Note: the PDK is modified. The flow below ran on IHP SG13G2 with a modified .lib file, in which the cells' delays, pin capacitances and power were randomly rescaled. The results are therefore not those of the original IHP SG13G2. The other PDK files (.lef, .gds, wire RC) are unchanged.

==> config.mk <==
export PLATFORM = ihp-sg13g2
export DESIGN_NAME = seq_divide
export DESIGN_NICKNAME = d
export VERILOG_FILES = /design/src/rtl/seq_divide.sv
export SDC_FILE = /design/constraint.sdc
export NUM_CORES = 1
export LEC_CHECK = 0
export BUFFER_PORTS_ARGS = -buffer_cell sg13g2_buf_1
export CAP_MARGIN = 20
export CORE_MARGIN = 25
export CORE_UTILIZATION = 52
export CTS_CLUSTER_DIAMETER = 60
export DETAILED_ROUTE_END_ITERATION = 12
export LIB_FILES = /design/modified/sg13g2_stdcell_typ_1p20V_25C.lib
export PLACE_DENSITY = 0.79
export SYNTH_ARGS = -nofsm -noshare
export SYNTH_HDL_FRONTEND = slang
export SYNTH_SLANG_ARGS = --single-unit
==> constraint.sdc <==
create_clock -name clk -period 1.04 [get_ports clk]
set_input_delay 0.156 -clock clk [delete_from_list [all_inputs] [get_ports clk]]
set_output_delay 0.156 -clock clk [all_outputs]
set_load 0.005 [all_outputs]
==> src/rtl/seq_divide.sv <==
// Sequential restoring divider: one quotient bit per cycle, MSB first, ready/valid on both sides.
// Define SEQ_DIVIDE_SIGNED_EN for two's-complement operands (adds one sign fix-up cycle).
module seq_divide #(
    parameter int WIDTH = 8
) (
    input  logic             clk,
    input  logic             rst_n,
    input  logic             in_valid,
    output logic             in_ready,
    input  logic [WIDTH-1:0] dividend,
    input  logic [WIDTH-1:0] divisor,
    output logic             out_valid,
    input  logic             out_ready,
    output logic [WIDTH-1:0] quotient,
    output logic [WIDTH-1:0] remainder,
    output logic             div_by_zero
);
    localparam int CW = $clog2(WIDTH);

`ifdef SEQ_DIVIDE_SIGNED_EN
    typedef enum logic [1:0] {IDLE, BUSY, DONE, FIX} state_t;
`else
    typedef enum logic [1:0] {IDLE, BUSY, DONE} state_t;
`endif

    state_t           state, state_n;
    logic [WIDTH-1:0] acc, qr, dvs;
    logic [CW-1:0]    cnt;
    logic [WIDTH:0]   trial, diff;
    logic             ge, last, accept, dz;
    logic [WIDTH-1:0] acc_n, qr_n, dd_op, dv_op;

    assign in_ready  = (state == IDLE);
    assign out_valid = (state == DONE);
    assign accept    = in_valid && in_ready;
    assign dz        = (divisor == '0);
    assign last      = (cnt == CW'(WIDTH-1));

`ifdef SEQ_DIVIDE_SIGNED_EN
    logic dd_neg, dv_neg, qneg, rneg;
    assign dd_neg = dividend[WIDTH-1];
    assign dv_neg = divisor[WIDTH-1];
    assign dd_op  = dd_neg ? -dividend : dividend;
    assign dv_op  = dv_neg ? -divisor  : divisor;
`else
    assign dd_op = dividend;
    assign dv_op = divisor;
`endif

    // Trial remainder is WIDTH+1 bits; the borrow out of the subtract is the compare result.
    assign trial = {acc, qr[WIDTH-1]};
    assign diff  = trial - {1'b0, dvs};
    assign ge    = ~diff[WIDTH];
    assign acc_n = ge ? diff[WIDTH-1:0] : trial[WIDTH-1:0];
    assign qr_n  = {qr[WIDTH-2:0], ge};

    always_ff @(posedge clk or negedge rst_n) begin
        if (!rst_n) state <= IDLE;
        else        state <= state_n;
    end

    always_comb begin
        state_n = state;
        case (state)
            IDLE: if (accept) state_n = dz ? DONE : BUSY;
`ifdef SEQ_DIVIDE_SIGNED_EN
            BUSY: if (last) state_n = FIX;
            FIX:  state_n = DONE;
`else
            BUSY: if (last) state_n = DONE;
`endif
            DONE: if (out_ready) state_n = IDLE;
            default: state_n = IDLE;
        endcase
    end

    always_ff @(posedge clk or negedge rst_n) begin
        if (!rst_n) begin
            acc         <= '0;
            qr          <= '0;
            dvs         <= '0;
            cnt         <= '0;
            quotient    <= '0;
            remainder   <= '0;
            div_by_zero <= 1'b0;
`ifdef SEQ_DIVIDE_SIGNED_EN
            qneg        <= 1'b0;
            rneg        <= 1'b0;
`endif
        end else begin
            case (state)
                IDLE: if (accept) begin
                    dvs <= dv_op;
                    qr  <= dd_op;
                    acc <= '0;
                    cnt <= '0;
`ifdef SEQ_DIVIDE_SIGNED_EN
                    qneg <= dd_neg ^ dv_neg;
                    rneg <= dd_neg;
`endif
                    // Zero divisor skips the iterations; raw dividend is reported as remainder.
                    if (dz) begin
                        quotient    <= '1;
                        remainder   <= dividend;
                        div_by_zero <= 1'b1;
                    end
                end
                BUSY: begin
                    acc <= acc_n;
                    qr  <= qr_n;
                    cnt <= cnt + CW'(1);
`ifndef SEQ_DIVIDE_SIGNED_EN
                    if (last) begin
                        quotient    <= qr_n;
                        remainder   <= acc_n;
                        div_by_zero <= 1'b0;
                    end
`endif
                end
`ifdef SEQ_DIVIDE_SIGNED_EN
                FIX: begin
                    quotient    <= qneg ? -qr : qr;
                    remainder   <= rneg ? -acc : acc;
                    div_by_zero <= 1'b0;
                end
`endif
                default: ;
            endcase
        end
    end
endmodule

==> ihp-sg13g2_excerpts/config.mk <==
# From ihp-sg13g2/config.mk (excerpt)
# A value set with ?= is a default, which the design's own settings replace.
export DONT_USE_CELLS += \
sg13g2_lgcp_1 \
sg13g2_sighold \
sg13g2_slgcp_1 \
sg13g2_dfrbp_2
export IO_PLACER_V ?= Metal2
export IO_PLACER_H ?= Metal3
export CORE_MARGIN ?= 17.5
export PLACE_DENSITY ?= 0.65
export MIN_ROUTING_LAYER    ?= Metal2
export MAX_ROUTING_LAYER    ?= Metal5
==> ihp-sg13g2_excerpts/tech.lef <==
# From ihp-sg13g2/lef/sg13g2_tech.lef (excerpt)
LAYER Metal2
  TYPE ROUTING ;
  DIRECTION VERTICAL ;
  PITCH 0.48 ;
  WIDTH 0.20 ;
END Metal2
LAYER Metal3
  TYPE ROUTING ;
  DIRECTION HORIZONTAL ;
  PITCH 0.42 ;
  WIDTH 0.20 ;
END Metal3
LAYER Metal4
  TYPE ROUTING ;
  DIRECTION VERTICAL ;
  PITCH 0.48 ;
  WIDTH 0.20 ;
END Metal4
LAYER Metal5
  TYPE ROUTING ;
  DIRECTION HORIZONTAL ;
  PITCH 0.42 ;
  WIDTH 0.20 ;
END Metal5
# From ihp-sg13g2/lef/sg13g2_stdcell.lef (excerpt)
SITE CoreSite
  CLASS CORE ;
  SIZE 0.48 BY 3.78 ;
END CoreSite
==> ihp-sg13g2_excerpts/setRC.tcl <==
# From ihp-sg13g2/setRC.tcl (excerpt)
# kohm/um and pF/um, for estimates until the routed wires are extracted.
set_layer_rc -layer Metal2 -resistance 2.53519E-03 -capacitance 1.69121E-04
set_layer_rc -layer Metal3 -resistance 1.54329E-03 -capacitance 1.82832E-04
set_layer_rc -layer Metal4 -resistance 6.31424E-04 -capacitance 1.66454E-04
set_layer_rc -layer Metal5 -resistance 6.84051E-04 -capacitance 8.57431E-05
set_wire_rc -signal -resistance 2.07259E-03 -capacitance 1.73072E-04
set_wire_rc -clock -resistance 2.48603E-03 -capacitance 1.44812E-04
==> ihp-sg13g2_excerpts/modified/cells.lib <==
/* modified .lib: these are not the original PDK's values */
/* Excerpt of the modified library that the flow read. It holds, for a selection of cell families,
   the type with the most instances after synthesis of run 1. It also covers part of the worst setup
   path after synthesis of run 1. Delay tables are given for some arcs of that path, cut to the rows
   and columns near its slews and loads. Of an arc's conditions, only those that set its delay on
   the path are kept. Further tables are examples, with their first few index points only.
   Everything else is left out. */
/* /design/modified/sg13g2_stdcell_typ_1p20V_25C.lib (modified) */
library (sg13g2_stdcell_typ_1p20V_25C) {
  delay_model : table_lookup;
  capacitive_load_unit (1,pf);
  leakage_power_unit : "1pW";
  time_unit : "1ns";
  voltage_unit : "1V";
  nom_voltage : 1.2;
  power_lut_template (POWER_7x7ds1) {
    variable_1 : input_transition_time;
    variable_2 : total_output_net_capacitance;
  }
  lu_table_template (TIMING_DELAY_7x7ds1) {
    variable_1 : input_net_transition;
    variable_2 : total_output_net_capacitance;
  }
  power_lut_template (passive_POWER_7x1ds1) {
    variable_1 : input_transition_time;
  }
  cell (sg13g2_a21oi_1) {
    area : 9.072;
    cell_leakage_power : 104.174;
    pin (Y) {
      direction : "output";
      function : "!((A1*A2)+B1)";
    }
    pin (A1) {
      direction : "input";
      capacitance : 0.0030742;
    }
    pin (A2) {
      direction : "input";
      capacitance : 0.00311048;
    }
    pin (B1) {
      direction : "input";
      capacitance : 0.00293586;
    }
  }
  cell (sg13g2_a221oi_1) {
    area : 14.5152;
    pin (Y) {
      direction : "output";
      function : "!((A1*A2)+(B1*B2)+C1)";
      timing () {
        related_pin : "A2";
        timing_sense : negative_unate;
        timing_type : combinational;
        when : "(A1 * B1 * !B2 * !C1)";
        cell_rise (TIMING_DELAY_7x7ds1) {
          index_1 ("0.0186, 0.0966, 0.174");
          index_2 ("0.001, 0.0234");
          values ( \
            "0.1032, 0.276903", \
            "0.129533, 0.304329", \
            "0.147421, 0.324703" \
          );
        }
      }
      timing () {
        related_pin : "B1";
        timing_sense : negative_unate;
        timing_type : combinational;
        when : "(A1 * !A2 * B2 * !C1)";
        cell_rise (TIMING_DELAY_7x7ds1) {
          index_1 ("0.0186, 0.0966, 0.174");
          index_2 ("0.001, 0.0234, 0.039");
          values ( \
            "0.083029, 0.257722, 0.377395", \
            "0.106231, 0.283577, 0.403769", \
            "0.12318, 0.306168, 0.426662" \
          );
        }
      }
    }
    pin (A1) {
      direction : "input";
      capacitance : 0.00302588;
    }
    pin (A2) {
      direction : "input";
      capacitance : 0.00306252;
    }
    pin (B1) {
      direction : "input";
      capacitance : 0.00298302;
    }
    pin (B2) {
      direction : "input";
      capacitance : 0.003081;
    }
    pin (C1) {
      direction : "input";
      capacitance : 0.00291302;
    }
  }
  cell (sg13g2_and2_1) {
    area : 9.072;
    cell_leakage_power : 147.243;
    pin (X) {
      direction : "output";
      function : "(A*B)";
    }
    pin (A) {
      direction : "input";
      capacitance : 0.00322905;
    }
    pin (B) {
      direction : "input";
      capacitance : 0.00322087;
    }
  }
  cell (sg13g2_and4_1) {
    area : 14.5152;
    pin (X) {
      direction : "output";
      function : "(A*B*C*D)";
      timing () {
        related_pin : "A";
        timing_sense : positive_unate;
        timing_type : combinational;
        cell_fall (TIMING_DELAY_7x7ds1) {
          index_1 ("0.0966, 0.174, 0.3294");
          index_2 ("0.001, 0.0234");
          values ( \
            "0.0704914, 0.111875", \
            "0.0866342, 0.129356", \
            "0.109405, 0.155344" \
          );
        }
      }
    }
    pin (A) {
      direction : "input";
      capacitance : 0.00300961;
    }
    pin (B) {
      direction : "input";
      capacitance : 0.00316965;
    }
    pin (C) {
      direction : "input";
      capacitance : 0.00316381;
    }
    pin (D) {
      direction : "input";
      capacitance : 0.00317392;
    }
  }
  cell (sg13g2_buf_1) {
    area : 7.2576;
    cell_leakage_power : 87.1504;
    pin (X) {
      direction : "output";
      function : "A";
      timing () {
        related_pin : "A";
        timing_sense : positive_unate;
        timing_type : combinational;
        cell_rise (TIMING_DELAY_7x7ds1) {
          index_1 ("0.0186, 0.0966");
          index_2 ("0.001, 0.0234, 0.039");
          values ( \
            "0.0248504, 0.0576575, 0.0794455", \
            "0.0414872, 0.074614, 0.0964375" \
          );
        }
      }
    }
    pin (A) {
      direction : "input";
      capacitance : 0.00289714;
    }
  }
  cell (sg13g2_dfrbpq_1) {
    area : 48.9888;
    cell_leakage_power : 469.675;
    pin (Q) {
      direction : "output";
      function : "IQ";
      timing () {
        related_pin : "CLK";
        timing_sense : non_unate;
        timing_type : rising_edge;
        cell_fall (TIMING_DELAY_7x7ds1) {
          index_1 ("0.0186, 0.0966, 0.174");
          index_2 ("0.001, 0.0234");
          values ( \
            "0.103371, 0.140109", \
            "0.128569, 0.165392", \
            "0.145509, 0.182312" \
          );
        }
      }
    }
    pin (CLK) {
      direction : "input";
      capacitance : 0.00396064;
      internal_power () {
        rise_power (passive_POWER_7x1ds1) {
          index_1 ("0.0186, 0.0966, 0.174");
          values ( \
            "0.00905838, 0.00874161, 0.00876326" \
          );
        }
      }
    }
    pin (D) {
      direction : "input";
      capacitance : 0.00203006;
    }
    pin (RESET_B) {
      direction : "input";
      capacitance : 0.00727392;
    }
    ff (IQ,IQN) {
      clear : "RESET_B'";
      clocked_on : "CLK";
      next_state : "D";
    }
  }
  cell (sg13g2_inv_1) {
    area : 5.4432;
    cell_leakage_power : 85.0543;
    pin (Y) {
      direction : "output";
      function : "!(A)";
      timing () {
        related_pin : "A";
        timing_sense : negative_unate;
        timing_type : combinational;
        cell_rise (TIMING_DELAY_7x7ds1) {
          index_1 ("0.0186, 0.0966, 0.174");
          index_2 ("0.001, 0.0234, 0.039");
          values ( \
            "0.0183026, 0.0755582, 0.114042", \
            "0.0354517, 0.113367, 0.153384", \
            "0.0440188, 0.143317, 0.188001" \
          );
        }
      }
    }
    pin (A) {
      direction : "input";
      capacitance : 0.00381371;
    }
  }
  cell (sg13g2_mux2_1) {
    area : 18.144;
    cell_leakage_power : 268.51;
    pin (X) {
      direction : "output";
      function : "(!S*A0)+(S*A1)";
      timing () {
        related_pin : "A0";
        timing_sense : positive_unate;
        timing_type : combinational;
        cell_rise (TIMING_DELAY_7x7ds1) {
          index_1 ("0.0186, 0.0966");
          index_2 ("0.001, 0.0234");
          values ( \
            "0.0637652, 0.120764", \
            "0.0924288, 0.149696" \
          );
        }
      }
    }
    pin (A0) {
      direction : "input";
      capacitance : 0.00364252;
    }
    pin (A1) {
      direction : "input";
      capacitance : 0.00377884;
    }
    pin (S) {
      direction : "input";
      capacitance : 0.00661591;
    }
  }
  cell (sg13g2_nand2_1) {
    area : 7.2576;
    cell_leakage_power : 64.184;
    pin (Y) {
      direction : "output";
      function : "!(A*B)";
      internal_power () {
        related_pin : "B";
        rise_power (POWER_7x7ds1) {
          index_1 ("0.0186, 0.0966, 0.174");
          index_2 ("0.001, 0.0234");
          values ( \
            "0.00161125, 0.00173311", \
            "0.00148524, 0.00162067", \
            "0.00158133, 0.00156973" \
          );
        }
      }
    }
    pin (A) {
      direction : "input";
      capacitance : 0.00297251;
    }
    pin (B) {
      direction : "input";
      capacitance : 0.00306746;
    }
  }
  cell (sg13g2_nand2_2) {
    area : 10.8864;
    pin (Y) {
      direction : "output";
      function : "!(A*B)";
      timing () {
        related_pin : "A";
        timing_sense : negative_unate;
        timing_type : combinational;
        cell_fall (TIMING_DELAY_7x7ds1) {
          index_1 ("0.174, 0.3294");
          index_2 ("0.001, 0.0468");
          values ( \
            "0.0368802, 0.125564", \
            "0.0465647, 0.160074" \
          );
        }
      }
    }
    pin (A) {
      direction : "input";
      capacitance : 0.00575937;
    }
    pin (B) {
      direction : "input";
      capacitance : 0.00588452;
    }
  }
  cell (sg13g2_nand4_1) {
    area : 10.8864;
    pin (Y) {
      direction : "output";
      function : "!(A*B*C*D)";
      timing () {
        related_pin : "C";
        timing_sense : negative_unate;
        timing_type : combinational;
        cell_fall (TIMING_DELAY_7x7ds1) {
          index_1 ("0.0966, 0.174");
          index_2 ("0.001, 0.0234, 0.039");
          values ( \
            "0.0639524, 0.175132, 0.250116", \
            "0.0748854, 0.191034, 0.266441" \
          );
        }
      }
    }
    pin (A) {
      direction : "input";
      capacitance : 0.00295716;
    }
    pin (B) {
      direction : "input";
      capacitance : 0.00310065;
    }
    pin (C) {
      direction : "input";
      capacitance : 0.00311994;
    }
    pin (D) {
      direction : "input";
      capacitance : 0.00308932;
    }
  }
  cell (sg13g2_nor2b_1) {
    area : 9.072;
    cell_leakage_power : 134.166;
    pin (Y) {
      direction : "output";
      function : "!(A+!B_N)";
    }
    pin (A) {
      direction : "input";
      capacitance : 0.00415134;
    }
    pin (B_N) {
      direction : "input";
      capacitance : 0.00321762;
    }
  }
  cell (sg13g2_nor2b_2) {
    area : 12.7008;
    pin (Y) {
      direction : "output";
      function : "!(A+!B_N)";
      timing () {
        related_pin : "B_N";
        timing_sense : positive_unate;
        timing_type : combinational;
        cell_fall (TIMING_DELAY_7x7ds1) {
          index_1 ("0.0186, 0.0966");
          index_2 ("0.001, 0.0468");
          values ( \
            "0.0504357, 0.0934394", \
            "0.0769248, 0.120684" \
          );
        }
      }
    }
    pin (A) {
      direction : "input";
      capacitance : 0.00805374;
    }
    pin (B_N) {
      direction : "input";
      capacitance : 0.00380627;
    }
  }
  cell (sg13g2_o21ai_1) {
    area : 9.072;
    cell_leakage_power : 138.038;
    pin (Y) {
      direction : "output";
      function : "!((A1+A2)*B1)";
      timing () {
        related_pin : "A1";
        timing_sense : negative_unate;
        timing_type : combinational;
        cell_rise (TIMING_DELAY_7x7ds1) {
          index_1 ("0.0186, 0.0966, 0.174");
          index_2 ("0.001, 0.0234, 0.039");
          values ( \
            "0.0581521, 0.194555, 0.287956", \
            "0.082953, 0.222748, 0.316395", \
            "0.0990791, 0.246876, 0.340865" \
          );
        }
      }
      internal_power () {
        related_pin : "B1";
        rise_power (POWER_7x7ds1) {
          index_1 ("0.0186, 0.0966");
          index_2 ("0.001, 0.0234");
          values ( \
            "0.0022785, 0.00296946", \
            "0.00207216, 0.00265191" \
          );
        }
      }
    }
    pin (A1) {
      direction : "input";
      capacitance : 0.00367499;
    }
    pin (A2) {
      direction : "input";
      capacitance : 0.00364125;
    }
    pin (B1) {
      direction : "input";
      capacitance : 0.0034985;
    }
  }
  cell (sg13g2_or3_2) {
    area : 14.5152;
    cell_leakage_power : 120.973;
    pin (X) {
      direction : "output";
      function : "(A+B+C)";
      timing () {
        related_pin : "A";
        timing_sense : positive_unate;
        timing_type : combinational;
        cell_rise (TIMING_DELAY_7x7ds1) {
          index_1 ("0.0186, 0.0966, 0.174");
          index_2 ("0.001, 0.0468, 0.078");
          values ( \
            "0.0461706, 0.0918381, 0.119073", \
            "0.0733119, 0.119418, 0.146574", \
            "0.0927576, 0.140121, 0.167198" \
          );
        }
      }
    }
    pin (A) {
      direction : "input";
      capacitance : 0.00279255;
    }
    pin (B) {
      direction : "input";
      capacitance : 0.00272326;
    }
    pin (C) {
      direction : "input";
      capacitance : 0.00258845;
    }
  }
  cell (sg13g2_xor2_1) {
    area : 14.5152;
    cell_leakage_power : 182.969;
    pin (X) {
      direction : "output";
      function : "(A^B)";
      timing () {
        related_pin : "A";
        timing_sense : non_unate;
        timing_type : combinational;
        cell_rise (TIMING_DELAY_7x7ds1) {
          index_1 ("0.0186, 0.0966, 0.174");
          index_2 ("0.001, 0.0234, 0.039");
          values ( \
            "0.038172, 0.123934, 0.182671", \
            "0.0567707, 0.145449, 0.204378", \
            "0.0681525, 0.16356, 0.222982" \
          );
        }
      }
    }
    pin (A) {
      direction : "input";
      capacitance : 0.00695178;
    }
    pin (B) {
      direction : "input";
      capacitance : 0.00621409;
    }
  }
}
The following results are with the modified .lib, not the original.
# Yosys cells after proc, flatten, opt, wreduce, memory -nomap -nowiden
# Cells that the tools add are included.
[totals] inputBits=20 reg_bits=46 out_inout_bits=19 latch_bits=0 mem_bits_rw=0 n_memories=0 wordCells=50 romBits=0
[op_classes] shift=0 n_mux=24 n_bitwise=1 add_sub_neg=2 n_eq_ne=7 magnitude_cmp=0 div=0 reduce_logical=8 n_mul=0
[op_table] cell="$mux W8" count=9
[op_table] cell="$pmux W8 S2" count=4
[op_table] cell="$sub A9 B8 Y9" count=1
[op_table] cell="$logic_not A8 Y1" count=1
[op_table] cell="$mux W2" count=4
[op_table] cell="$ne A2 B1 Y1 const B" count=3
[op_table] cell="$pmux W2 S3" count=1
[op_table] cell="$pmux W3 S2" count=1
[op_table] cell="$reduce_and A2 Y1" count=2
[op_table] cell="$reduce_and A4 Y1" count=1
[op_table] cell="$add A3 B1 Y3 const B" count=1
[op_table] cell="$eq A3 B3 Y1 const B" count=1
[op_table] cell="$mux W1" count=3
[op_table] cell="$mux W3" count=1
[op_table] cell="$reduce_and A3 Y1" count=1
[op_table] cell="$eq A2 B1 Y1 const B" count=1
[op_table] cell="$eq A2 B2 Y1 const B" count=1
[op_table] cell="$logic_not A2 Y1" count=1
[op_table] cell="$ne A2 B2 Y1 const B" count=1
[op_table] cell="$pmux W1 S2" count=1
[op_table] cell="$reduce_bool A2 Y1" count=1
[op_table] cell="$logic_and A1 B1 Y1" count=1
[op_table] cell="$not A1 Y1" count=1

# Logic depth before layout (Yosys ltp)
# Gate-level depths: netlist of run 1.
[depth] ltp_word=4 depth_mapped=8 depth_no_buf=8

# Least setup slack after synthesis of run 1
# OpenSTA, ideal clock, no wires.
[synth_path] path_type="reg2reg" from="reg dvs[1]" to="reg remainder[6]" setup_slack_ns=-0.035 arrival_ns=0.989 path_stages_with_launch=9 synth_period_minus_slack_ns=1.075 setup_ns=0.085 path_cell_list="dfrbpq_1 > nor2b_2 > a221oi_1 > nand4_1 > and4_1 > nor4_2 > nand2_2 > a221oi_1 > a22oi_1"
[synth_between] elab_chain_cells=4
[synth_lines] item="start: declaration" line_no="27" text="logic [WIDTH-1:0] acc, qr, dvs;"
[synth_lines] item="start signal: assignment" line_no="93" text="dvs <= dv_op;"
[synth_lines] item="$sub A9 B8 Y9" line_no="52" text="assign diff = trial - {1'b0, dvs};"
[synth_lines] item="$mux W8" line_no="54" text="assign acc_n = ge ? diff[WIDTH-1:0] : trial[WIDTH-1:0];"
[synth_lines] item="$mux W8" line_no="113" text="if (last) begin"
[synth_lines] item="$pmux W8 S2" line_no="91" text="case (state)"
[synth_lines] item="end signal: assignment" line_no="104" text="remainder <= dividend;"
[synth_lines] item="end signal: assignment" line_no="115" text="remainder <= acc_n;"
[synth_lines] item="end: declaration" line_no="15" text="output logic [WIDTH-1:0] remainder,"
# Every way passes these cells. The select of a mux whose other input is x is not followed.
# A chain may end at the register's enable or synchronous reset.

# Worst setup path after layout of run 1
[layout_path] from="reg acc[1]" to="reg acc[3]"
[layout_between] elab_chain_cells=3
[layout_lines] item="start: declaration" line_no="27"
[layout_lines] item="start signal: assignment" line_no="109" text="acc <= acc_n;"
[layout_lines] item="$sub A9 B8 Y9" line_no="52"
[layout_lines] item="$mux W8" line_no="54"
[layout_lines] item="$pmux W8 S2" line_no="91"
# Every way passes these cells.

# The excerpt's cells in the synthesized netlist of run 1
[synth_cells_by_type] cell="o21ai_1" count=47 area_um2=426.4
[synth_cells_by_type] cell="dfrbpq_1" count=46 area_um2=2253.5
[synth_cells_by_type] cell="nand2_1" count=30 area_um2=217.7
[synth_cells_by_type] cell="a21oi_1" count=17 area_um2=154.2
[synth_cells_by_type] cell="inv_1" count=15 area_um2=81.6
[synth_cells_by_type] cell="nor2b_1" count=13 area_um2=117.9
[synth_cells_by_type] cell="mux2_1" count=9 area_um2=163.3
[synth_cells_by_type] cell="xor2_1" count=8 area_um2=116.1
[synth_cells_by_type] cell="and2_1" count=8 area_um2=72.6
[synth_cells_by_type] cell="buf_1" count=7 area_um2=50.8
[synth_cells_by_type] cell="a221oi_1" count=5 area_um2=72.6
[synth_cells_by_type] cell="nand4_1" count=3 area_um2=32.7
[synth_cells_by_type] cell="and4_1" count=2 area_um2=29.0
[synth_cells_by_type] cell="nor2b_2" count=2 area_um2=25.4
[synth_cells_by_type] cell="nand2_2" count=2 area_um2=21.8
[synth_cells_by_type] cell="or3_2" count=1 area_um2=14.5
[synth_cells_by_type] cell="types not in the excerpt (18)" count=61 area_um2=662.1
[synth_cells_by_type] cell="total" count=276 area_um2=4512.2

# Cell delays on the worst setup path before layout of run 1
# OpenSTA, ideal clock, no wires.
[synth_launch] path_type="reg2reg" launch_clock_arrival_ns=0.0000
[synth_arcs] cell="dfrbpq_1" pins="CLK to Q" edge_in_out="rise to fall" input_transition_ns=0.0000 load_pF=0.0229 cell_delay_ns=0.1333
[synth_arcs] cell="nor2b_2" pins="B_N to Y" edge_in_out="fall to fall" input_transition_ns=0.0518 load_pF=0.0096 cell_delay_ns=0.0698
[synth_arcs] cell="a221oi_1" pins="A2 to Y" edge_in_out="fall to rise" input_transition_ns=0.0253 load_pF=0.0065 cell_delay_ns=0.1482
[synth_arcs] cell="nand4_1" pins="C to Y" edge_in_out="rise to fall" input_transition_ns=0.1309 load_pF=0.0151 cell_delay_ns=0.1404
[synth_arcs] cell="and4_1" pins="A to X" edge_in_out="fall to fall" input_transition_ns=0.1236 load_pF=0.0080 cell_delay_ns=0.0892
[synth_arcs] cell="nor4_2" pins="C to Y" edge_in_out="fall to rise" input_transition_ns=0.0279 load_pF=0.0273 cell_delay_ns=0.1816
[synth_arcs] cell="nand2_2" pins="A to Y" edge_in_out="rise to fall" input_transition_ns=0.2056 load_pF=0.0124 cell_delay_ns=0.0623
[synth_arcs] cell="a221oi_1" pins="B1 to Y" edge_in_out="fall to rise" input_transition_ns=0.0480 load_pF=0.0031 cell_delay_ns=0.1086
[synth_arcs] cell="a22oi_1" pins="B2 to Y" edge_in_out="rise to fall" input_transition_ns=0.0949 load_pF=0.0020 cell_delay_ns=0.0561
[synth_path_end] arrival_ns=0.9895 t_required_ns=0.9546 setup_slack_ns=-0.0349

The following results are with the modified .lib, not the original.
==> flow_summary_export.csv, run 1 <==
group,metric,value,unit
outcome,status,"finished, violations left",
outcome,violations,"negative setup slack",
sta,rsz0062_at_grt,"true",
logic_synthesis,yosys-top-cells-count,"o21ai_1, dfrbpq_1, nand2_1",
logic_synthesis,synth_top_area_share,0.499,
floorplanning,dieArea,0.0205,mm²
logic_synthesis,yosysMostFrequentCell,"o21ai_1",
setup_path,critical_path_required,1.07,ns
setup_path,path_max_fanout,6,
cells_and_area,area_growth,18.0,%
place,portBuffers,38,
global_routing,antenna_found_initial,0,
drt,routed_wl,8970,µm
hold_path,min_path_type,"primary input to flip-flop",
place,globalplace.congestion,0.474,
global_routing,grt_pass1_wl,14000,µm
sta,fin_crit,1.06,ns
power_and_ir_drop,p_sw,2.79,mW
sta,worst_pin_slew,0.227,ns
power_and_ir_drop,p_leak,233,nW
cts,cts_buffer_depth,2,
logic_synthesis,syn_nets,296,
cts,cts_made_buffers,9,
logic_synthesis,syn-cell-area,0.00451,mm²
floorplanning,num_tap_cells,0,
power_and_ir_drop,power_switching_share,0.375,
place,post_dp_cell_area,0.00500,mm²
global_routing,grt_pass1_vias,2297,
drt,highest_layer,"Metal4",
global_routing,grt_max_degree,9,
sta,setup_viol,12,
cts,h-tree-depth,3,
floorplanning,die_y,143,µm
cells_and_area,fin_area,0.00533,mm²
logic_synthesis,netlist_instances,276,
cells_and_area,n_antenna_cell,0,
drt,drt_first_pass_iters,4,
drt,wl_per_cell,23.7,µm
power_and_ir_drop,ir_worst_vdd,13.1,mV
sta,relSlewSlack,0.909,
global_routing,grt-ovfl-total,0,
global_routing,grt_use_total,0.0623,
logic_synthesis,ys_seq_area_frac,0.499,
logic_synthesis,ys_seq_elements,46,
drt,avgViaCountPerCell,5.98,
cts,hold_buffers,0,
cts,cts-root-buf,"buf_4",
power_and_ir_drop,combPwrFrac,0.441,
logic_synthesis,synth-main-ff-cell,"dfrbpq_1",
sta,finalHoldViolCount,0,
floorplanning,coreArea,0.00840,mm²
logic_synthesis,ys_warn_count,1,
drt,vias,2260,
logic_synthesis,avgSynthCellArea,16.3,µm²
setup_path,cpMostUsedCell,"buf_1",
place,post-place-ws,0.00376,ns
drt,wl_metal4,323,µm
place,dp_hpwl,6890,µm
drt,wl_metal2,4810,µm
cts,clkTransAtPathRegs,0.03,ns
logic_synthesis,synth_top_area_cell,"dfrbpq_1",
sta,fanout_violations,0,
floorplanning,start_util,0.537,
setup_path,cp_cell_sequence,"inv_4 > a221oi_1 > buf_1 > buf_1 > buf_1 > buf_1 > buf_1 > buf_1 > buf_1 > and3_1 > xnor2_1 > nand3_1 > xor2_1 > o21ai_1",
floorplanning,fp-row-count,24,
drt,drcViolationCount,0,
cts,clk_latency,0.11,ns
cells_and_area,fin_nets,393,
setup_path,cp_slowest_stage_delay,0.17,ns
drt,wl_metal3,3850,µm
flow_run,drv_cap,0,
drt,ant_nets,0,
power_and_ir_drop,p_int,4.66,mW
logic_synthesis,synthDistinctLibCells,34,
floorplanning,die_x,143,µm
setup_path,critPathKind,"flip-flop to flip-flop",
sta,setup_slack,-0.0220,ns
logic_synthesis,synth_area_leaders,"dfrbpq_1, o21ai_1, nand2_1, mux2_1, a21oi_1",
sta,worst_clock_skew,0.00402,ns
setup_path,end_kind,"flip-flop",
drt,drtIter0Drc,217,
floorplanning,ios,39,
power_and_ir_drop,seq_power_share,0.452,
cts,clock_sinks,46,
power_and_ir_drop,clockPowerShare,0.107,
power_and_ir_drop,power_density,1400,mW/mm²
sta,period_share,1.02,
cells_and_area,final_core_util,0.634,
sta,max_freq,942,MHz
sta,finalMaxSlewViolations,0,
cells_and_area,drive_above_1_share,0.0899,
setup_path,crit_path_top_delay_cell,"a221oi_1",
setup_path,crit_path_start_kind,"flip-flop",
setup_path,cp_data_arrival_time,1.09,ns
cts,cts_tree,"done",
what timing repair did:
action | 4_1_cts | 5_1_grt
gates resized for setup | 1 | 2
cloned | 0 | 0
pin swaps | 6 | 11
setup buffers | 13 | 6
endpoints found under the setup margin | 5 | 16
power by group through the flow:
stage / sequential, mW / clock, mW / combinational, mW
final: 3.36 / 0.800 / 3.28
after global routing: 3.45 / 0.888 / 3.67
after CTS: 3.36 / 0.818 / 3.20
after detailed placement: 3.39 / 0 / 3.02
after global placement: 3.37 / 0 / 2.96
after floorplan: 3.32 / 0 / 2.20
layer usage:
layer	vias up	GRT usage
Metal3	49	0.0932
Metal5	-	0
Metal4	0	0
Metal2	1015	0.165
Metal1	1196	-
stage by stage:
stage                     cells  TNS (ns)  total power [mW]  hold slack [ns]
after floorplan             276   -0.0138              5.52            0.184
after global placement      344         0              6.33            0.186
after detailed placement    344         0              6.41            0.201
after CTS                   373         0              7.38            0.149
after global routing        378     -1.20              8.01            0.147
final                       378    -0.134              7.45            0.154
critical path: cells and delay by family (launching register included):
kind	cells	cell delay (ns)
compound gates	2	0.25
xor+xnor	2	0.14
buf+inv	8	0.28
flops	1	0.16
simple gates	2	0.15
cells in the final DEF (no fill, tap or decap):
cell	instances
and2_1	8
nor2b_1	13
a21o_1	2
a21oi_1	17
or3_1	1
mux2_1	9
buf_4	10
xnor2_1	6
or4_1	1
xor2_1	8
inv_4	1
a21o_2	1
and4_1	2
nand3_1	10
nor3_1	4
nor4_1	2
mux2_2	1
dfrbpq_1	43
nor3_2	1
a22oi_1	5
a221oi_1	5
nand2b_1	8
and4_2	1
nor2_1	11
or3_2	1
nand2_2	2
inv_2	1
nor4_2	1
buf_1	91
dfrbpq_2	3
nand4_1	3
o21ai_1	47
nand2_1	30
buf_2	9
inv_1	16
and3_1	2
nor2b_2	2
layout make-up:
type | count | area [µm²]
Clock buffer | 14 | 167
Clock inverter | 2 | 10.9
Fill cell | 429 | 3080
Inverter | 16 | 94.3
Multi-Input combinational cell | 204 | 2070
Sequential cell | 46 | 2260
Timing Repair Buffer | 96 | 720
state kept, by name, summed over array words and instances (netlist names):
signal / count
acc: 8
cnt: 3
div_by_zero: 1
dvs: 8
qr: 8
quotient: 8
remainder: 8
state: 2
logic make-up after synthesis:
group / synth area share
multiplexers: 0.0406
buffers and inverters: 0.0426
AND/OR/NAND/NOR: 0.207
AO/OA/AOI/OAI: 0.166
XOR/XNOR: 0.0450
flip-flops: 0.499
worst paths after layout:
path | startpoint | end | slack [ns] | cells past startpoint
min reg2reg | remainder[7]$_DFFE_PN0P_ | remainder[7]$_DFFE_PN0P_ | 0.20 | 2
min | out_ready | state[1]$_DFFE_PN0P_ | 0.15 | 3
max reg2reg | acc[1]$_DFFE_PN0P_ | acc[3]$_DFFE_PN0P_ | -0.02 | 14
min in group asynchronous | rst_n | cnt[1]$_DFFE_PN0P_ | 0.19 | 1
max | acc[1]$_DFFE_PN0P_ | acc[3]$_DFFE_PN0P_ | -0.02 | 14
max in group asynchronous | rst_n | quotient[6]$_DFFE_PN0P_ | 0.59 | 3
(Power assumes the default switching activity.)
==> run 2: changes to the inputs <==
--- a/config.mk
+++ b/config.mk
@@ -8,11 +8,12 @@
 export BUFFER_PORTS_ARGS = -buffer_cell sg13g2_buf_1
 export CAP_MARGIN = 20
 export CORE_MARGIN = 25
-export CORE_UTILIZATION = 52
+export CORE_UTILIZATION = 57
 export CTS_CLUSTER_DIAMETER = 60
+export CTS_CLUSTER_SIZE = 5
 export DETAILED_ROUTE_END_ITERATION = 12
 export LIB_FILES = /design/modified/sg13g2_stdcell_typ_1p20V_25C.lib
-export PLACE_DENSITY = 0.79
+export PLACE_DENSITY = 0.82
 export SYNTH_ARGS = -nofsm -noshare
 export SYNTH_HDL_FRONTEND = slang
 export SYNTH_SLANG_ARGS = --single-unit
==> constraint.sdc (replaced) <==
create_clock -name clk -period 1.2 [get_ports clk]
set_input_delay 0.18 -clock clk [delete_from_list [all_inputs] [get_ports clk]]
set_output_delay 0.18 -clock clk [all_outputs]
set_load 0.005 [all_outputs]
The following results are with the modified .lib, not the original.
==> run 2 against run 1 <==
Compared with the run above: the flow now finishes without violations; largest cell class unchanged; critical path type unchanged; fmax down 3.2%; critical path depth down 5; highest routed layer unchanged; combinational power down 21%; global-route usage about the same.
==> flow_summary_export.csv, run 2 (synthesis gave the netlist of run 1 again) <==
group,metric,value,unit
outcome,status,"finished, final reports clean",
setup_path,cp_slowest_stage_delay,0.18,ns
drt,wl_per_cell,24.7,µm
cts,clkTransAtPathRegs,0.03,ns
floorplanning,num_tap_cells,0,
flow_run,drv_cap,0,
setup_path,r2r_start,"acc[3]$_DFFE_PN0P_",
place,globalplace.congestion,0.482,
power_and_ir_drop,p_total,6.14,mW
sta,relSlewSlack,0.911,
global_routing,grt_pass1_wl,13700,µm
cts,cts_tree,"done",
cells_and_area,final_core_util,0.660,
sta,period_share,0.914,
floorplanning,start_util,0.588,
global_routing,grt_use_metal4,0.00188,
setup_path,endpoint,"acc[0]$_DFFE_PN0P_",
global_routing,grt_util_metal3,0.0871,
cells_and_area,fin_nets,367,
power_and_ir_drop,seq_power_share,0.476,
setup_path,critical_path_required,1.23,ns
sta,rsz0062_at_grt,"false",
cells_and_area,drive_above_1_share,0.0605,
drt,avgViaCountPerCell,6.33,
global_routing,grt-ovfl-total,0,
setup_path,crit_path_top_delay_cell,"a221oi_1",
setup_path,crit_start,"acc[3]$_DFFE_PN0P_",
floorplanning,ios,39,
cells_and_area,fin_area,0.00507,mm²
sta,hold_slack,0.175,ns
power_and_ir_drop,combPwrFrac,0.422,
place,post_dp_cell_area,0.00491,mm²
sta,finalMaxSlewViolations,0,
power_and_ir_drop,p_int,3.85,mW
setup_path,crit_path_start_kind,"flip-flop",
sta,setup_viol,0,
power_and_ir_drop,p_sw,2.28,mW
cells_and_area,final_common_cell,"buf_1",
global_routing,grt_use_total,0.0620,
drt,ant_nets,0,
cts,h-tree-depth,3,
place,portBuffers,38,
sta,finalSetupTns,0,ns
floorplanning,die_y,139,µm
cts,cts-root-buf,"buf_4",
global_routing,grt_pass1_vias,2203,
setup_path,end_kind,"flip-flop",
cts,cts_buffer_depth,2,
power_and_ir_drop,power_density,1210,mW/mm²
cells_and_area,mostFrequentLayoutCells,"buf_1, o21ai_1, dfrbpq_1",
drt,routed_wl,8590,µm
power_and_ir_drop,p_leak,196,nW
cts,cts_made_buffers,9,
setup_path,crit_family,"simple AND/OR/NAND/NOR gates",
setup_path,cp_cell_sequence,"nand2b_1 > a221oi_1 > nor3_1 > and4_1 > nor4_2 > buf_1 > nand3_1 > xor2_1 > o21ai_1",
drt,vias,2198,
setup_path,crit_buf_inv,1,
drt,drt_first_pass_iters,4,
cts,hold_buffers,0,
power_and_ir_drop,clockPowerShare,0.102,
setup_path,r2r-end,"acc[0]$_DFFE_PN0P_",
sta,fanout_violations,0,
setup_path,cp_num_cells,9,
hold_path,min_path_type,"primary input to flip-flop",
floorplanning,coreArea,0.00768,mm²
global_routing,antenna_found_initial,0,
sta,finalHoldViolCount,0,
global_routing,grt_max_degree,9,
sta,fin_crit,1.10,ns
global_routing,grtUsagemetal2,0.169,
floorplanning,dieArea,0.0193,mm²
drt,drtIter0Drc,154,
sta,max_freq,912,MHz
cells_and_area,fillers,395,
setup_path,cp_data_arrival_time,1.13,ns
setup_path,reg2reg_slack,0.10,ns
place,dp_hpwl,6860,µm
global_routing,top_usage_layer,"Metal2",
floorplanning,die_x,139,µm
cts,clk_latency,0.11,ns
cts,clock_sinks,46,
setup_path,path_max_fanout,8,
power_and_ir_drop,power_switching_share,0.372,
floorplanning,fp-row-count,23,
sta,worst_pin_slew,0.223,ns
setup_path,critPathKind,"flip-flop to flip-flop",
drt,drcViolationCount,0,
cells_and_area,area_growth,12.3,%
setup_path,reg2reg_depth,9,
power_and_ir_drop,ir_worst_vdd,9.57,mV
cells_and_area,n_antenna_cell,0,
sta,worst_clock_skew,0.00246,ns
==> run 2: cell types whose count changed in the layout (fill, tap and decap cells not counted) <==
cell	delta
inv_4	-1
buf_2	-8
dfrbpq_1	+3
buf_1	-22
buf_4	-1
inv_1	+1
dfrbpq_2	-3
==> run 2: tightest hold or removal path: cells and delay by family <==
family | cells | cell delay [ns]
AND/OR/NAND/NOR | 2 | 0.06
buffers and inverters | 1 | 0.02
==> run 2: worst min path at each step <==
| stage | from | to | slack [ns] | cells after the start |
|---|---|---|---|---|
| floorplan | remainder[7]$_DFFE_PN0P_ | remainder[7]$_DFFE_PN0P_ | 0.18 | 2 |
| detailed placement | remainder[7]$_DFFE_PN0P_ | remainder[7]$_DFFE_PN0P_ | 0.19 | 2 |
| global placement | remainder[7]$_DFFE_PN0P_ | remainder[7]$_DFFE_PN0P_ | 0.19 | 2 |
| global route | out_ready | state[1]$_DFFE_PN0P_ | 0.18 | 3 |
| finish | out_ready | state[1]$_DFFE_PN0P_ | 0.17 | 3 |
| CTS | out_ready | state[1]$_DFFE_PN0P_ | 0.17 | 3 |
==> run 2: per-layer routing <==
layer / share of wire / wire [µm] / vias up
Metal5: 0 / 0 / -
Metal4: 0.046 / 392 / 0
Metal3: 0.41 / 3480 / 58
Metal2: 0.55 / 4710 / 1003
Metal1: - / - / 1137
==> run 2: power by group through the flow <==
stage,registers [mW],logic [mW],clock network [mW]
after floorplan,2.86,1.91,0
after global placement,2.91,2.48,0
after detailed placement,2.93,2.57,0
after CTS,2.92,2.58,0.638
after global routing,2.99,2.91,0.697
final,2.92,2.59,0.626
==> run 2: area by class of cell <==
class	count	area, µm²	share of cell area
sequential	46	2250	0.445
inverter	16	88.9	0.0175
timing repair buffer	70	510	0.101
clock buffer	9	131	0.0258
multi-input combinational	204	2070	0.409
clock inverter	2	10.9	0.00215
==> run 2: timing repair <==
action / 4_1_cts / 5_1_grt
setup buffers: 0 / 1
resized for setup: 0 / 1
setup endpoints to repair: 0 / 18
==> run 2: metrics by stage <==
step / worst slack (ns) / std cells
after floorplan: 0.125 / 276
after global placement: 0.0868 / 335
after detailed placement: 0.0273 / 335
after CTS: 0.0284 / 346
after global routing: 0.00631 / 347
final: 0.103 / 347
==> run 3: changes to the inputs <==
--- a/config.mk
+++ b/config.mk
@@ -5,6 +5,7 @@
 export SDC_FILE = /design/constraint.sdc
 export NUM_CORES = 1
 export LEC_CHECK = 0
+export ABC_AREA = 1
 export BUFFER_PORTS_ARGS = -buffer_cell sg13g2_buf_1
 export CAP_MARGIN = 20
 export CORE_MARGIN = 25
@@ -13,7 +14,8 @@
 export CTS_CLUSTER_SIZE = 5
 export DETAILED_ROUTE_END_ITERATION = 12
 export LIB_FILES = /design/modified/sg13g2_stdcell_typ_1p20V_25C.lib
-export PLACE_DENSITY = 0.82
+export PLACE_DENSITY = 0.83
+export REMOVE_ABC_BUFFERS = 1
 export SYNTH_ARGS = -nofsm -noshare
 export SYNTH_HDL_FRONTEND = slang
 export SYNTH_SLANG_ARGS = --single-unit
The following results are with the modified .lib, not the original.
==> run 3 against run 2 <==
Compared with the run above: worst setup slack better by 0.049 ns; wire length shrank 12%; largest cell class unchanged; combinational power shrank 6%; critical path depth grew 15.
==> flow_summary_export.csv, run 3 <==
group,metric,value,unit
outcome,status,"finished, final reports clean",
hold_path,hold_depth,3,
cts,hold_buffers,0,
logic_synthesis,synth_top_area_cell,"dfrbpq_1",
logic_synthesis,ys_warn_count,1,
setup_path,end_kind,"flip-flop",
cells_and_area,fin_nets,374,
power_and_ir_drop,p_leak,177,nW
setup_path,crit_start,"acc[0]$_DFFE_PN0P_",
sta,finalMaxSlewViolations,0,
floorplanning,fp-row-count,22,
setup_path,r2r_start,"acc[0]$_DFFE_PN0P_",
place,post_dp_cell_area,0.00470,mm²
sta,rsz0062_at_grt,"false",
drt,vias,2004,
sta,period_share,0.873,
drt,ant_nets,0,
cells_and_area,fin_cells,354,
flow_run,drv_cap,0,
global_routing,grt_pass1_wl,12200,µm
floorplanning,num_tap_cells,0,
hold_path,min_path_type,"primary input to flip-flop",
place,placed_cells,343,
cts,cts_made_buffers,9,
sta,setup_viol,0,
setup_path,reg2reg_depth,24,
place,dp_hpwl,6090,µm
floorplanning,ios,39,
power_and_ir_drop,p_total,5.79,mW
place,globalplace.congestion,0.468,
setup_path,cp_num_cells,24,
cells_and_area,fillers,369,
setup_path,crit_path_start_kind,"flip-flop",
cts,h-tree-depth,3,
sta,fanout_violations,0,
global_routing,antenna_found_initial,0,
cells_and_area,area_growth,11.7,%
drt,avgViaCountPerCell,5.66,
sta,max_freq,954,MHz
logic_synthesis,synth-main-ff-cell,"dfrbpq_1",
floorplanning,die_y,137,µm
sta,hold_slack,0.190,ns
setup_path,path_max_fanout,7,
cells_and_area,n_antenna_cell,0,
global_routing,grt_use_total,0.0557,
cts,cts-root-buf,"buf_4",
floorplanning,dieArea,0.0188,mm²
cts,clk_latency,0.11,ns
sta,setup_slack,0.152,ns
hold_path,hp-start,"in_valid",
cts,clkTransAtPathRegs,0.03,ns
setup_path,cp_cell_sequence,"inv_4 > nand2b_1 > nand2_1 > nand2_2 > nand2_2 > nand2_2 > nand2_2 > nand2_1 > nand2_2 > nand2_2 > nand2_2 > nand2_1 > nand2_2 > nand2_2 > nand2_2 > nand2_2 > nand2_1 > nand2_1 > nand2_2 > buf_1 > nand2_1 > nand3_1 > o21ai_1 > inv_1",
cts,clock_sinks,46,
drt,routed_wl,7540,µm
global_routing,grt-ovfl-total,0,
drt,drtIter0Drc,130,
logic_synthesis,ys_seq_area_frac,0.520,
place,portBuffers,38,
sta,finalHoldViolCount,0,
floorplanning,coreArea,0.00719,mm²
logic_synthesis,synth_top_area_share,0.520,
logic_synthesis,yosys-top-cells-count,"nand2_1, dfrbpq_1, inv_1",
cells_and_area,mostFrequentLayoutCells,"buf_1, nand2_1, dfrbpq_1",
logic_synthesis,ys_seq_elements,46,
cells_and_area,drive_above_1_share,0.0876,
cts,cts_tree,"done",
floorplanning,die_x,137,µm
setup_path,critPathKind,"flip-flop to flip-flop",
logic_synthesis,syn-cell-area,0.00433,mm²
cts,cts_setup_buffers,0,
logic_synthesis,netlist_instances,290,
power_and_ir_drop,power_density,1200,mW/mm²
setup_path,crit_buf_inv,3,
floorplanning,start_util,0.603,
sta,finalSetupTns,0,ns
cells_and_area,fin_area,0.00484,mm²
sta,fin_crit,1.05,ns
sta,worst_pin_slew,0.155,ns
global_routing,grt_pass1_vias,2025,
logic_synthesis,yosysMostFrequentCell,"nand2_1",
logic_synthesis,avgSynthCellArea,14.9,µm²
setup_path,cp_slowest_stage_delay,0.16,ns
setup_path,cp_data_arrival_time,1.08,ns
cts,cts-resized-gates,0,
setup_path,crit_family,"simple AND/OR/NAND/NOR gates",
sta,worst_clock_skew,0.00468,ns
power_and_ir_drop,ir_worst_vdd,18.5,mV
logic_synthesis,synth_area_leaders,"dfrbpq_1, nand2_1, nand3_1, o21ai_1, inv_1",
cells_and_area,final_core_util,0.674,
cts,cts_buffer_depth,2,
global_routing,grt_max_degree,9,
cells_and_area,final_common_cell,"buf_1",
sta,relSlewSlack,0.938,
setup_path,critical_path_required,1.23,ns
drt,drcViolationCount,0,
setup_path,crit_path_top_delay_cell,"dfrbpq_1",
setup_path,cpMostUsedCell,"nand2_2",
drt,wl_per_cell,21.3,µm
place,post-place-ws,0.164,ns
logic_synthesis,synthDistinctLibCells,22,
drt,drt_first_pass_iters,4,
run 3: changes by cell type in the layout (fill, tap and decap cells not counted), sizes merged, moves of 4 or more:
| cell | before | now |
|---|---|---|
| a21oi | 17 | 2 |
| a221oi | 5 | 0 |
| buf | 79 | 69 |
| inv | 18 | 51 |
| mux2 | 10 | 0 |
| nand2 | 32 | 67 |
| nand2b | 8 | 17 |
| nand3 | 10 | 32 |
| nor2 | 11 | 7 |
| nor2b | 15 | 0 |
| nor3 | 5 | 1 |
| o21ai | 47 | 29 |
run 3: power by group:
group,total (mW),switching (mW),internal (mW)
Sequential,2.72,0.282,2.44
Clock,0.645,0.424,0.221
Combinational,2.43,1.53,0.895
Total,5.79,2.24,3.55
run 3: final cells by class:
class                           count  area, µm²  share of cell area
Clock buffer                        9        131              0.0270
Multi-Input combinational cell    188       1720               0.355
Inverter                           49        292              0.0603
Timing Repair Buffer               60        435              0.0899
Sequential cell                    46       2250               0.465
Clock inverter                      2       10.9             0.00225
run 3: path summary, 6_finish.rpt:
check	endpoint	slack (ns)
worst max register to register	qr[0]$_DFFE_PN0P_	0.15
worst min register to register	dvs[2]$_DFFE_PN0P_	0.21
worst min-delay path	dvs[0]$_DFFE_PN0P_	0.19
max in group asynchronous	quotient[4]$_DFFE_PN0P_	0.70
min in group asynchronous	qr[0]$_DFFE_PN0P_	0.20
worst max-delay path	qr[0]$_DFFE_PN0P_	0.15
run 3: routing by layer:
metal	GRT usage	routed length [µm]	up-vias
Metal1	-	-	1079
Metal2	0.141	4200	876
Metal3	0.0874	3110	49
Metal4	0	236	0
Metal5	0	0	-
run 3: worst reg2reg max path, stage by stage (launching register included):
cell and delay [ns]:
dfrbpq_1 0.16, inv_4 0.03, nand2b_1 0.03, nand2_1 0.04, nand2_2 0.02, nand2_2 0.03
nand2_2 0.02, nand2_2 0.03, nand2_1 0.03, nand2_2 0.04, nand2_2 0.02, nand2_2 0.03
nand2_1 0.03, nand2_2 0.03, nand2_2 0.02, nand2_2 0.04, nand2_2 0.02, nand2_1 0.03
nand2_1 0.02, nand2_2 0.06, buf_1 0.07, nand2_1 0.04, nand3_1 0.05, o21ai_1 0.05
inv_1 0.05
run 3: cell families (layout without fill, tap and decap cells):
kind of cell	after synthesis	in the layout	synth area share
buf+inv	56	120	0.0833
simple gates	136	136	0.269
flops	46	46	0.520
xor+xnor	12	12	0.0402
compound gates	40	40	0.0878
